$ cat src/rtl/tlb_cp0_unit_if.sv
// CP0 <-> TLB command bus: command handshake, CP0 register snapshots and
// the write-back strobes/data that return to CP0.
interface tlb_cp0_unit_if;
  logic        cmd_valid;
  logic [1:0]  cmd_op;
  logic        cmd_ready;
  logic [31:0] EntryHi_i;
  logic [31:0] EntryLo0_i;
  logic [31:0] EntryLo1_i;
  logic [31:0] Index_i;
  logic [31:0] Random_i;
  logic        EntryHi_Wren;
  logic        EntryLo0_Wren;
  logic        EntryLo1_Wren;
  logic        Index_Wren;
  logic        s1_found;
  logic [31:0] EntryHi_out;
  logic [31:0] EntryLo0_out;
  logic [31:0] EntryLo1_out;
  logic [31:0] Index_out;

  modport master (
    output cmd_valid, cmd_op, EntryHi_i, EntryLo0_i, EntryLo1_i, Index_i, Random_i,
    input  cmd_ready, EntryHi_Wren, EntryLo0_Wren, EntryLo1_Wren, Index_Wren, s1_found,
    input  EntryHi_out, EntryLo0_out, EntryLo1_out, Index_out
  );

  modport slave (
    input  cmd_valid, cmd_op, EntryHi_i, EntryLo0_i, EntryLo1_i, Index_i, Random_i,
    output cmd_ready, EntryHi_Wren, EntryLo0_Wren, EntryLo1_Wren, Index_Wren, s1_found,
    output EntryHi_out, EntryLo0_out, EntryLo1_out, Index_out
  );
endinterface

$ cat src/rtl/tlb_cp0_unit.sv
// Fully-associative joint TLB serving CP0 TLBR/TLBWI/TLBWR/TLBP commands
// plus one registered address-translation lookup port.
module tlb_cp0_unit #(
  parameter int TLBNUM = 16,
  parameter int IDX_W  = 4
) (
  input  logic               clk,
  input  logic               rst,
  tlb_cp0_unit_if.slave      cp0,
  input  logic               lk_req,
  input  logic [31:0]        lk_vaddr,
  input  logic [7:0]         lk_asid,
  output logic               lk_found,
  output logic [19:0]        lk_pfn,
  output logic [2:0]         lk_c,
  output logic               lk_d,
  output logic               lk_v
);

  typedef enum logic [1:0] {IDLE, READ, PROBE, RESP} state_t;

  localparam logic [1:0] OP_TLBR  = 2'd0;
  localparam logic [1:0] OP_TLBWI = 2'd1;
  localparam logic [1:0] OP_TLBWR = 2'd2;
  localparam logic [1:0] OP_TLBP  = 2'd3;

  state_t state, state_next;

  logic [18:0] vpn2 [TLBNUM];
  logic [7:0]  asid [TLBNUM];
  logic        g    [TLBNUM];
  logic [19:0] pfn0 [TLBNUM];
  logic [2:0]  c0   [TLBNUM];
  logic        d0   [TLBNUM];
  logic        v0   [TLBNUM];
  logic [19:0] pfn1 [TLBNUM];
  logic [2:0]  c1   [TLBNUM];
  logic        d1   [TLBNUM];
  logic        v1   [TLBNUM];

  logic              accept, do_write;
  logic [IDX_W-1:0]  wr_idx, cmd_idx;
  logic [TLBNUM-1:0] probe_match, probe_hit, lk_match;
  logic [IDX_W:0]    probe_enc, lk_enc;
  logic              resp_probe, probe_found;
  logic              unused_bits;

  // Returns {found, index} of the lowest set bit.
  function automatic logic [IDX_W:0] lowest(input logic [TLBNUM-1:0] vec);
    lowest = '0;
    for (int i = TLBNUM - 1; i >= 0; i--)
      if (vec[i]) lowest = {1'b1, IDX_W'(i)};
  endfunction

  assign cp0.cmd_ready = (state == IDLE);
  assign accept   = cp0.cmd_valid & cp0.cmd_ready;
  assign do_write = accept & ((cp0.cmd_op == OP_TLBWI) | (cp0.cmd_op == OP_TLBWR));
  assign wr_idx   = (cp0.cmd_op == OP_TLBWR) ? cp0.Random_i[IDX_W-1:0] : cp0.Index_i[IDX_W-1:0];

  assign unused_bits = ^{cp0.Index_i[31:IDX_W], cp0.Random_i[31:IDX_W], cp0.EntryHi_i[12:8],
                         cp0.EntryLo0_i[31:26], cp0.EntryLo1_i[31:26], lk_vaddr[11:0]};

  always_ff @(posedge clk) begin
    if (!rst) begin
      for (int i = 0; i < TLBNUM; i++) begin
        vpn2[i] <= '0;
        asid[i] <= '0;
        g[i]    <= 1'b0;
        pfn0[i] <= '0;
        c0[i]   <= '0;
        d0[i]   <= 1'b0;
        v0[i]   <= 1'b0;
        pfn1[i] <= '0;
        c1[i]   <= '0;
        d1[i]   <= 1'b0;
        v1[i]   <= 1'b0;
      end
    end else if (do_write) begin
      vpn2[wr_idx] <= cp0.EntryHi_i[31:13];
      asid[wr_idx] <= cp0.EntryHi_i[7:0];
      g[wr_idx]    <= cp0.EntryLo0_i[0] & cp0.EntryLo1_i[0];
      pfn0[wr_idx] <= cp0.EntryLo0_i[25:6];
      c0[wr_idx]   <= cp0.EntryLo0_i[5:3];
      d0[wr_idx]   <= cp0.EntryLo0_i[2];
      v0[wr_idx]   <= cp0.EntryLo0_i[1];
      pfn1[wr_idx] <= cp0.EntryLo1_i[25:6];
      c1[wr_idx]   <= cp0.EntryLo1_i[5:3];
      d1[wr_idx]   <= cp0.EntryLo1_i[2];
      v1[wr_idx]   <= cp0.EntryLo1_i[1];
    end
  end

  // Global entries ignore the ASID comparison.
  always_comb begin
    probe_match = '0;
    lk_match    = '0;
    for (int i = 0; i < TLBNUM; i++) begin
      probe_match[i] = (vpn2[i] == cp0.EntryHi_i[31:13]) & (g[i] | (asid[i] == cp0.EntryHi_i[7:0]));
      lk_match[i]    = (vpn2[i] == lk_vaddr[31:13]) & (g[i] | (asid[i] == lk_asid));
    end
  end

  assign probe_enc = lowest(probe_hit);
  assign lk_enc    = lowest(lk_match);

  always_ff @(posedge clk) begin
    if (!rst) state <= IDLE;
    else      state <= state_next;
  end

  always_comb begin
    state_next = state;
    case (state)
      IDLE: begin
        if (accept && cp0.cmd_op == OP_TLBR)      state_next = READ;
        else if (accept && cp0.cmd_op == OP_TLBP) state_next = PROBE;
      end
      READ:    state_next = RESP;
      PROBE:   state_next = RESP;
      RESP:    state_next = IDLE;
      default: state_next = IDLE;
    endcase
  end

  always_ff @(posedge clk) begin
    if (!rst) begin
      cmd_idx          <= '0;
      probe_hit        <= '0;
      resp_probe       <= 1'b0;
      probe_found      <= 1'b0;
      cp0.EntryHi_out  <= '0;
      cp0.EntryLo0_out <= '0;
      cp0.EntryLo1_out <= '0;
      cp0.Index_out    <= '0;
    end else begin
      if (accept) begin
        cmd_idx    <= cp0.Index_i[IDX_W-1:0];
        probe_hit  <= probe_match;
        resp_probe <= (cp0.cmd_op == OP_TLBP);
      end
      if (state == READ) begin
        cp0.EntryHi_out  <= {vpn2[cmd_idx], 5'b0, asid[cmd_idx]};
        cp0.EntryLo0_out <= {6'b0, pfn0[cmd_idx], c0[cmd_idx], d0[cmd_idx], v0[cmd_idx], g[cmd_idx]};
        cp0.EntryLo1_out <= {6'b0, pfn1[cmd_idx], c1[cmd_idx], d1[cmd_idx], v1[cmd_idx], g[cmd_idx]};
      end
      if (state == PROBE) begin
        probe_found   <= probe_enc[IDX_W];
        cp0.Index_out <= probe_enc[IDX_W] ? {{(32-IDX_W){1'b0}}, probe_enc[IDX_W-1:0]} : 32'h8000_0000;
      end
    end
  end

  assign cp0.EntryHi_Wren  = (state == RESP) & ~resp_probe;
  assign cp0.EntryLo0_Wren = (state == RESP) & ~resp_probe;
  assign cp0.EntryLo1_Wren = (state == RESP) & ~resp_probe;
  assign cp0.Index_Wren    = (state == RESP) & resp_probe;
  assign cp0.s1_found      = (state == RESP) & resp_probe & probe_found;

  // Lookup samples the array before any same-edge write lands.
  always_ff @(posedge clk) begin
    if (!rst) begin
      lk_found <= 1'b0;
      lk_pfn   <= '0;
      lk_c     <= '0;
      lk_d     <= 1'b0;
      lk_v     <= 1'b0;
    end else if (lk_req) begin
      lk_found <= lk_enc[IDX_W];
      if (!lk_enc[IDX_W]) begin
        lk_pfn <= '0;
        lk_c   <= '0;
        lk_d   <= 1'b0;
        lk_v   <= 1'b0;
      end else if (lk_vaddr[12]) begin
        lk_pfn <= pfn1[lk_enc[IDX_W-1:0]];
        lk_c   <= c1[lk_enc[IDX_W-1:0]];
        lk_d   <= d1[lk_enc[IDX_W-1:0]];
        lk_v   <= v1[lk_enc[IDX_W-1:0]];
      end else begin
        lk_pfn <= pfn0[lk_enc[IDX_W-1:0]];
        lk_c   <= c0[lk_enc[IDX_W-1:0]];
        lk_d   <= d0[lk_enc[IDX_W-1:0]];
        lk_v   <= v0[lk_enc[IDX_W-1:0]];
      end
    end else begin
      lk_found <= 1'b0;
    end
  end

endmodule

$ cat src/flat_wrapper.sv
// flat-port wrapper written by rule: the top's interface ports become plain ports
module tlb_cp0_unit_flat 
#(
  parameter int TLBNUM = 16,
  parameter int IDX_W  = 4
)
  (clk, rst, lk_req, lk_vaddr, lk_asid, lk_found, lk_pfn, lk_c, lk_d, lk_v, cp0_cmd_valid, cp0_cmd_op, cp0_EntryHi_i, cp0_EntryLo0_i, cp0_EntryLo1_i, cp0_Index_i, cp0_Random_i, cp0_cmd_ready, cp0_EntryHi_Wren, cp0_EntryLo0_Wren, cp0_EntryLo1_Wren, cp0_Index_Wren, cp0_s1_found, cp0_EntryHi_out, cp0_EntryLo0_out, cp0_EntryLo1_out, cp0_Index_out);
  tlb_cp0_unit_if cp0_i ();
  input  logic clk;
  input  logic rst;
  input  logic lk_req;
  input  logic [31:0] lk_vaddr;
  input  logic [7:0] lk_asid;
  output logic lk_found;
  output logic [19:0] lk_pfn;
  output logic [2:0] lk_c;
  output logic lk_d;
  output logic lk_v;
  input wire logic [$bits(cp0_i.cmd_valid)-1:0] cp0_cmd_valid;
  input wire logic [$bits(cp0_i.cmd_op)-1:0] cp0_cmd_op;
  input wire logic [$bits(cp0_i.EntryHi_i)-1:0] cp0_EntryHi_i;
  input wire logic [$bits(cp0_i.EntryLo0_i)-1:0] cp0_EntryLo0_i;
  input wire logic [$bits(cp0_i.EntryLo1_i)-1:0] cp0_EntryLo1_i;
  input wire logic [$bits(cp0_i.Index_i)-1:0] cp0_Index_i;
  input wire logic [$bits(cp0_i.Random_i)-1:0] cp0_Random_i;
  output wire logic [$bits(cp0_i.cmd_ready)-1:0] cp0_cmd_ready;
  output wire logic [$bits(cp0_i.EntryHi_Wren)-1:0] cp0_EntryHi_Wren;
  output wire logic [$bits(cp0_i.EntryLo0_Wren)-1:0] cp0_EntryLo0_Wren;
  output wire logic [$bits(cp0_i.EntryLo1_Wren)-1:0] cp0_EntryLo1_Wren;
  output wire logic [$bits(cp0_i.Index_Wren)-1:0] cp0_Index_Wren;
  output wire logic [$bits(cp0_i.s1_found)-1:0] cp0_s1_found;
  output wire logic [$bits(cp0_i.EntryHi_out)-1:0] cp0_EntryHi_out;
  output wire logic [$bits(cp0_i.EntryLo0_out)-1:0] cp0_EntryLo0_out;
  output wire logic [$bits(cp0_i.EntryLo1_out)-1:0] cp0_EntryLo1_out;
  output wire logic [$bits(cp0_i.Index_out)-1:0] cp0_Index_out;
  assign cp0_i.cmd_valid = cp0_cmd_valid;
  assign cp0_i.cmd_op = cp0_cmd_op;
  assign cp0_i.EntryHi_i = cp0_EntryHi_i;
  assign cp0_i.EntryLo0_i = cp0_EntryLo0_i;
  assign cp0_i.EntryLo1_i = cp0_EntryLo1_i;
  assign cp0_i.Index_i = cp0_Index_i;
  assign cp0_i.Random_i = cp0_Random_i;
  assign cp0_cmd_ready = cp0_i.cmd_ready;
  assign cp0_EntryHi_Wren = cp0_i.EntryHi_Wren;
  assign cp0_EntryLo0_Wren = cp0_i.EntryLo0_Wren;
  assign cp0_EntryLo1_Wren = cp0_i.EntryLo1_Wren;
  assign cp0_Index_Wren = cp0_i.Index_Wren;
  assign cp0_s1_found = cp0_i.s1_found;
  assign cp0_EntryHi_out = cp0_i.EntryHi_out;
  assign cp0_EntryLo0_out = cp0_i.EntryLo0_out;
  assign cp0_EntryLo1_out = cp0_i.EntryLo1_out;
  assign cp0_Index_out = cp0_i.Index_out;
  tlb_cp0_unit #(.TLBNUM(TLBNUM), .IDX_W(IDX_W)) u_core (.clk(clk), .rst(rst), .cp0(cp0_i), .lk_req(lk_req), .lk_vaddr(lk_vaddr), .lk_asid(lk_asid), .lk_found(lk_found), .lk_pfn(lk_pfn), .lk_c(lk_c), .lk_d(lk_d), .lk_v(lk_v));
endmodule
$ cat config.mk
export PLATFORM = asap7
export DESIGN_NAME = tlb_cp0_unit_flat
export DESIGN_NICKNAME = d
export VERILOG_FILES = /design/src/rtl/tlb_cp0_unit_if.sv /design/src/rtl/tlb_cp0_unit.sv /design/src/flat_wrapper.sv
export SDC_FILE = /design/constraint.sdc
export NUM_CORES = 2
export LEC_CHECK = 0
export ABC_AREA = 1
export BUFFER_PORTS_ARGS = -buffer_cell BUFx2_ASAP7_75t_R
export CORE_MARGIN = 1.5
export CORE_UTILIZATION = 64
export CORNER = TC
export CTS_BUF_LIST = BUFx8_ASAP7_75t_R
export CTS_CLUSTER_SIZE = 8
export DETAILED_ROUTE_END_ITERATION = 6
export PLACE_DENSITY = 0.92
export SLEW_MARGIN = 15
export SYNTH_ARGS = -nofsm -noshare
export SYNTH_HDL_FRONTEND = slang
export SYNTH_SLANG_ARGS = --single-unit
$ cat constraint.sdc
# times in ps, capacitances in fF
create_clock -name clk -period 660 [get_ports clk]
set_clock_uncertainty 5 [all_clocks]
set_input_delay 99 -clock clk [delete_from_list [all_inputs] [get_ports clk]]
set_output_delay 99 -clock clk [all_outputs]
set_load 3 [all_outputs]
==> reports/qor.csv <==
stage,metric,value,unit
critical_path,critPathArrivalTime,731,ps
critical_path,ff2ff_setup_slack,33,ps
critical_path,setup.worst_path.class,reg -> reg,
critical_path,crit_path_start,u_core.vpn2[11][0],
routing,post_drt_wl_per_cell,3.75,um
critical_path,r2r_end,u_core.lk_pfn[14],
critical_path,path_max_fanout,44,
synthesis,netlist_area,1280,sq um
cells_and_area,fin_nets,10377,
sta,setup_viol,0,
clock_network,clock_path_buffers,3,
synthesis,yosysTopAreaCell,DFFHQNx1,
synthesis,ys_seq_elements,1385,
sta,hold-worst-slack,8.79,ps
sta,hold_viol_final,0,
routing,num_vias,106797,
cells_and_area,stdcell_count,10621,
synthesis,synth_ff_type,DFFHQNx1,
clock_network,cts_resized,0,
routing,via_per_inst,10.1,
synthesis,synth_top_area_share,31.6,%
routing,wl_m2,8.99,mm
global_routing,grtUsageTotal,20.1,%
clock_network,clockRootBuffer,BUFx8,
status,failed_checks,max-slew violations,
clock_network,holdBufCountCts,0,
critical_path,startpoint_type,flop,
critical_path,cp.required,764,ps
placement,globalplace.congestion,0.683,
synthesis,ys_types,44,
clock_network,numCtsBuffers,191,
cells_and_area,n_fill_cell,8175,
routing,drtAntennaViolNets,0,
clock_network,tritoncts,done,
routing,wl_m4,8.80,mm
placement,hpwl,25.6,mm
floorplan,placeableCoreArea,1990,sq um
synthesis,avgSynthCellArea,0.122,sq um
run,drv_cap,0,
status,status,"finished, violations left",
cells_and_area,antenna_cells,0,
hold_path,min_path_cells,2,
synthesis,netlist_instances,10452,
cells_and_area,areaGrowthSynthToFinish,2.46,%
placement,portBuffers,236,
floorplan,die_w,47.7,um
global_routing,grt_pass1_wl,56.6,mm
placement,placed_area,1270,sq um
critical_path,endpoint_kind,flop,
sta,finalMaxSlewViolations,90,
synthesis,synth-seq-area-share,31.6,%
critical_path,setup.worst_path.end,u_core.lk_pfn[14],
sta,fin_tns_setup,0,ps
routing,wl_m3,18.7,mm
critical_path,reg2reg_depth,21,
floorplan,start_util,64.3,%
critical_path,r2r-start,u_core.vpn2[11][0],
power,total_leakage_power,1200,nW
power,peakVddDrop,2080,uV
routing,routed_wl,39.9,mm
sta,fin_crit_sh,95.0,%
sta,fin_crit,627,ps
sta,clock.fmax,1.60,GHz
floorplan,dieArea,2280,sq um
floorplan,io_pins,366,
floorplan,fp-row-count,165,
global_routing,grt_pass1_vias,93531,
clock_network,htreeDepth,4,
sta,slew_headroom,-18.1,%
sta,worst_pin_slew,378,ps
routing,first_pass_iters,6,
synthesis,synth_area_leaders,"DFFHQNx1, AO32x1, AO21x1",
synthesis,ys_async_sr_fraction,0,%
hold_path,min_path_type,in -> reg,
routing,topRoutingLayerUsed,M7,
global_routing,grt_start_max_net_pins,209,
cells_and_area,drive_above_1_share,20.4,%
cells_and_area,final_cell_area,1310,sq um
synthesis,ys_warn_count,1,
floorplan,die_h,47.7,um
clock_network,cts.sinks,1385,
clock_network,cts.reportedPaths.clkPinSlew,15,ps
clock_network,postCtsSetupRepairBufs,0,
power,power.density,4460,nW/um^2
cells_and_area,final_util,65.9,%
routing,drcViolationCount,0,
global_routing,overflow,0,
sta,rsz0062_at_grt,false,
placement,place_inst,10379,
clock_network,clkLatencyLatePin,124,ps
routing,drt_iter0_markers,3401,
==> logic make-up (layout without fill, tap and decap cells) <==
family                 after synthesis  after routing  synth area share (%)
XOR/XNOR                           785            785                  9.84
AO/OA/AOI/OAI                     3936           3936                  33.6
buffers and inverters             2682           2395                  12.2
flip-flops                        1385           1385                  31.6
AND/OR/NAND/NOR                   1663           1663                  12.7
other                                1             44               0.00342
==> cells in the mapped netlist (54+ instances only) <==
cell type  count
BUFx2        992
DFFHQNx1    1385
OR4x1         70
AND3x1       103
AND2x2        73
AO21x1      1188
OAI21x1      201
OR5x1         61
NAND2x1      743
NAND3x1      152
AND4x1        54
NOR2x1       316
BUFx3         87
OA21x2       306
INVx1       1526
XOR2x2       354
AO32x1      1349
AOI211x1      86
XNOR2x2      428
AOI21x1      612
==> cell usage in the layout (no fill, tap or decap), drive strengths merged, types with 43 or more instances in the layout <==
cell type and n:
OA21 306, AOI211 86, NOR2 316, AO21 1188
DFFHQN 1385, AND4 54, NAND3 152, OAI21 201
INV 1559, BUF 830, AND3 103, XOR2 355
NAND2 744, TIELO 44, AND5 44, AO32 1349
OR4 70, OA22 43, OR5 61, AOI21 612
AND2 73, XNOR2 430
==> worst max-delay path, cell delays in order, from the launching register on <==
cell,delay [ps]
DFFHQNx1,83
XNOR2x2,48
OR4x1,41
NOR2x1,13
NAND2x1,13
NOR3x1,22
AOI21x1,20
OAI21x1,19
AOI21x1,13
OAI21x1,17
AOI21x1,13
OAI21x1,36
NAND2x2,23
BUFx10,34
NAND2x1,36
AOI21x1,15
NOR2x1,15
AOI21x1,12
AOI21x1,26
NAND2x1,15
NAND2x1,29
AOI21x1,14
==> power breakdown <==
| part | leakage, nW | switching, W | internal [W] | total [W] |
|---|---|---|---|---|
| Sequential | 304 | 0.0000393 | 0.00257 | 0.00261 |
| Combinational | 844 | 0.000761 | 0.000520 | 0.00128 |
| Clock | 49.3 | 0.000926 | 0.00102 | 0.00195 |
==> metal layers <==
| layer | global-route usage (%) | up-vias |
|---|---|---|
| M1 | - | 35912 |
| M2 | 39.3 | 54397 |
| M3 | 40.2 | 14141 |
| M4 | 9.41 | 2191 |
| M5 | 9.61 | 134 |
| M6 | 0.106 | 22 |
| M7 | 0.231 | - |
==> how the worst min path moves through the flow <==
stage	from	endpoint	slack (ps)
2_1_floorplan	u_core.cp0.EntryLo1_out[0]	u_core.cp0.EntryLo1_out[0]	51
3_3_place_gp	u_core.cp0.EntryLo0_out[21]	u_core.cp0.EntryLo0_out[21]	54
3_5_place_dp	u_core.cp0.EntryLo1_out[12]	u_core.cp0.EntryLo1_out[12]	54
4_1_cts	cp0_Index_i[2]	u_core.cmd_idx[2]	2
5_1_grt	cp0_Index_i[2]	u_core.cmd_idx[2]	3
6_report	cp0_Index_i[2]	u_core.cmd_idx[2]	9
==> state kept, by name, indices dropped and copies added (netlist names), 2 cells and up, named ones only <==
| name | count |
|---|---|
| u_core.probe_hit | 16 |
| u_core.c1 | 48 |
| u_core.v0 | 16 |
| u_core.lk_c | 3 |
| u_core.cp0.EntryLo1_out | 26 |
| u_core.asid | 128 |
| u_core.state | 2 |
| u_core.v1 | 16 |
| u_core.cp0.EntryLo0_out | 25 |
| u_core.d0 | 16 |
| u_core.vpn2 | 304 |
| u_core.cp0.EntryHi_out | 27 |
| u_core.cmd_idx | 4 |
| u_core.pfn1 | 320 |
| u_core.c0 | 48 |
| u_core.g | 16 |
| u_core.d1 | 16 |
| u_core.cp0.Index_out | 5 |
| u_core.lk_pfn | 20 |
| u_core.pfn0 | 320 |
==> final cells by class <==
| type | instances | area (sq um) | share of cell area [%] |
|---|---|---|---|
| multi-input cells | 6384 | 719 | 54.9 |
| flip-flops and latches | 1385 | 404 | 30.8 |
| repair buffers | 633 | 68.4 | 5.22 |
| inverters | 1532 | 67.5 | 5.15 |
| clock buffers | 197 | 34.5 | 2.63 |
| well taps | 413 | 12.0 | 0.919 |
| clock inverters | 33 | 3.48 | 0.266 |
| tie cells | 44 | 1.92 | 0.147 |
==> per-stage QoR <==
stage | setup slack (ps) | total power [W]
floorplan | 97.8 | 0.00368
global placement | -14.9 | 0.00389
detailed placement | -19.7 | 0.00391
CTS | 62.4 | 0.00575
global route | 25.3 | 0.00590
finish | 33.2 | 0.00584
Power figures use the tool's default switching activity.
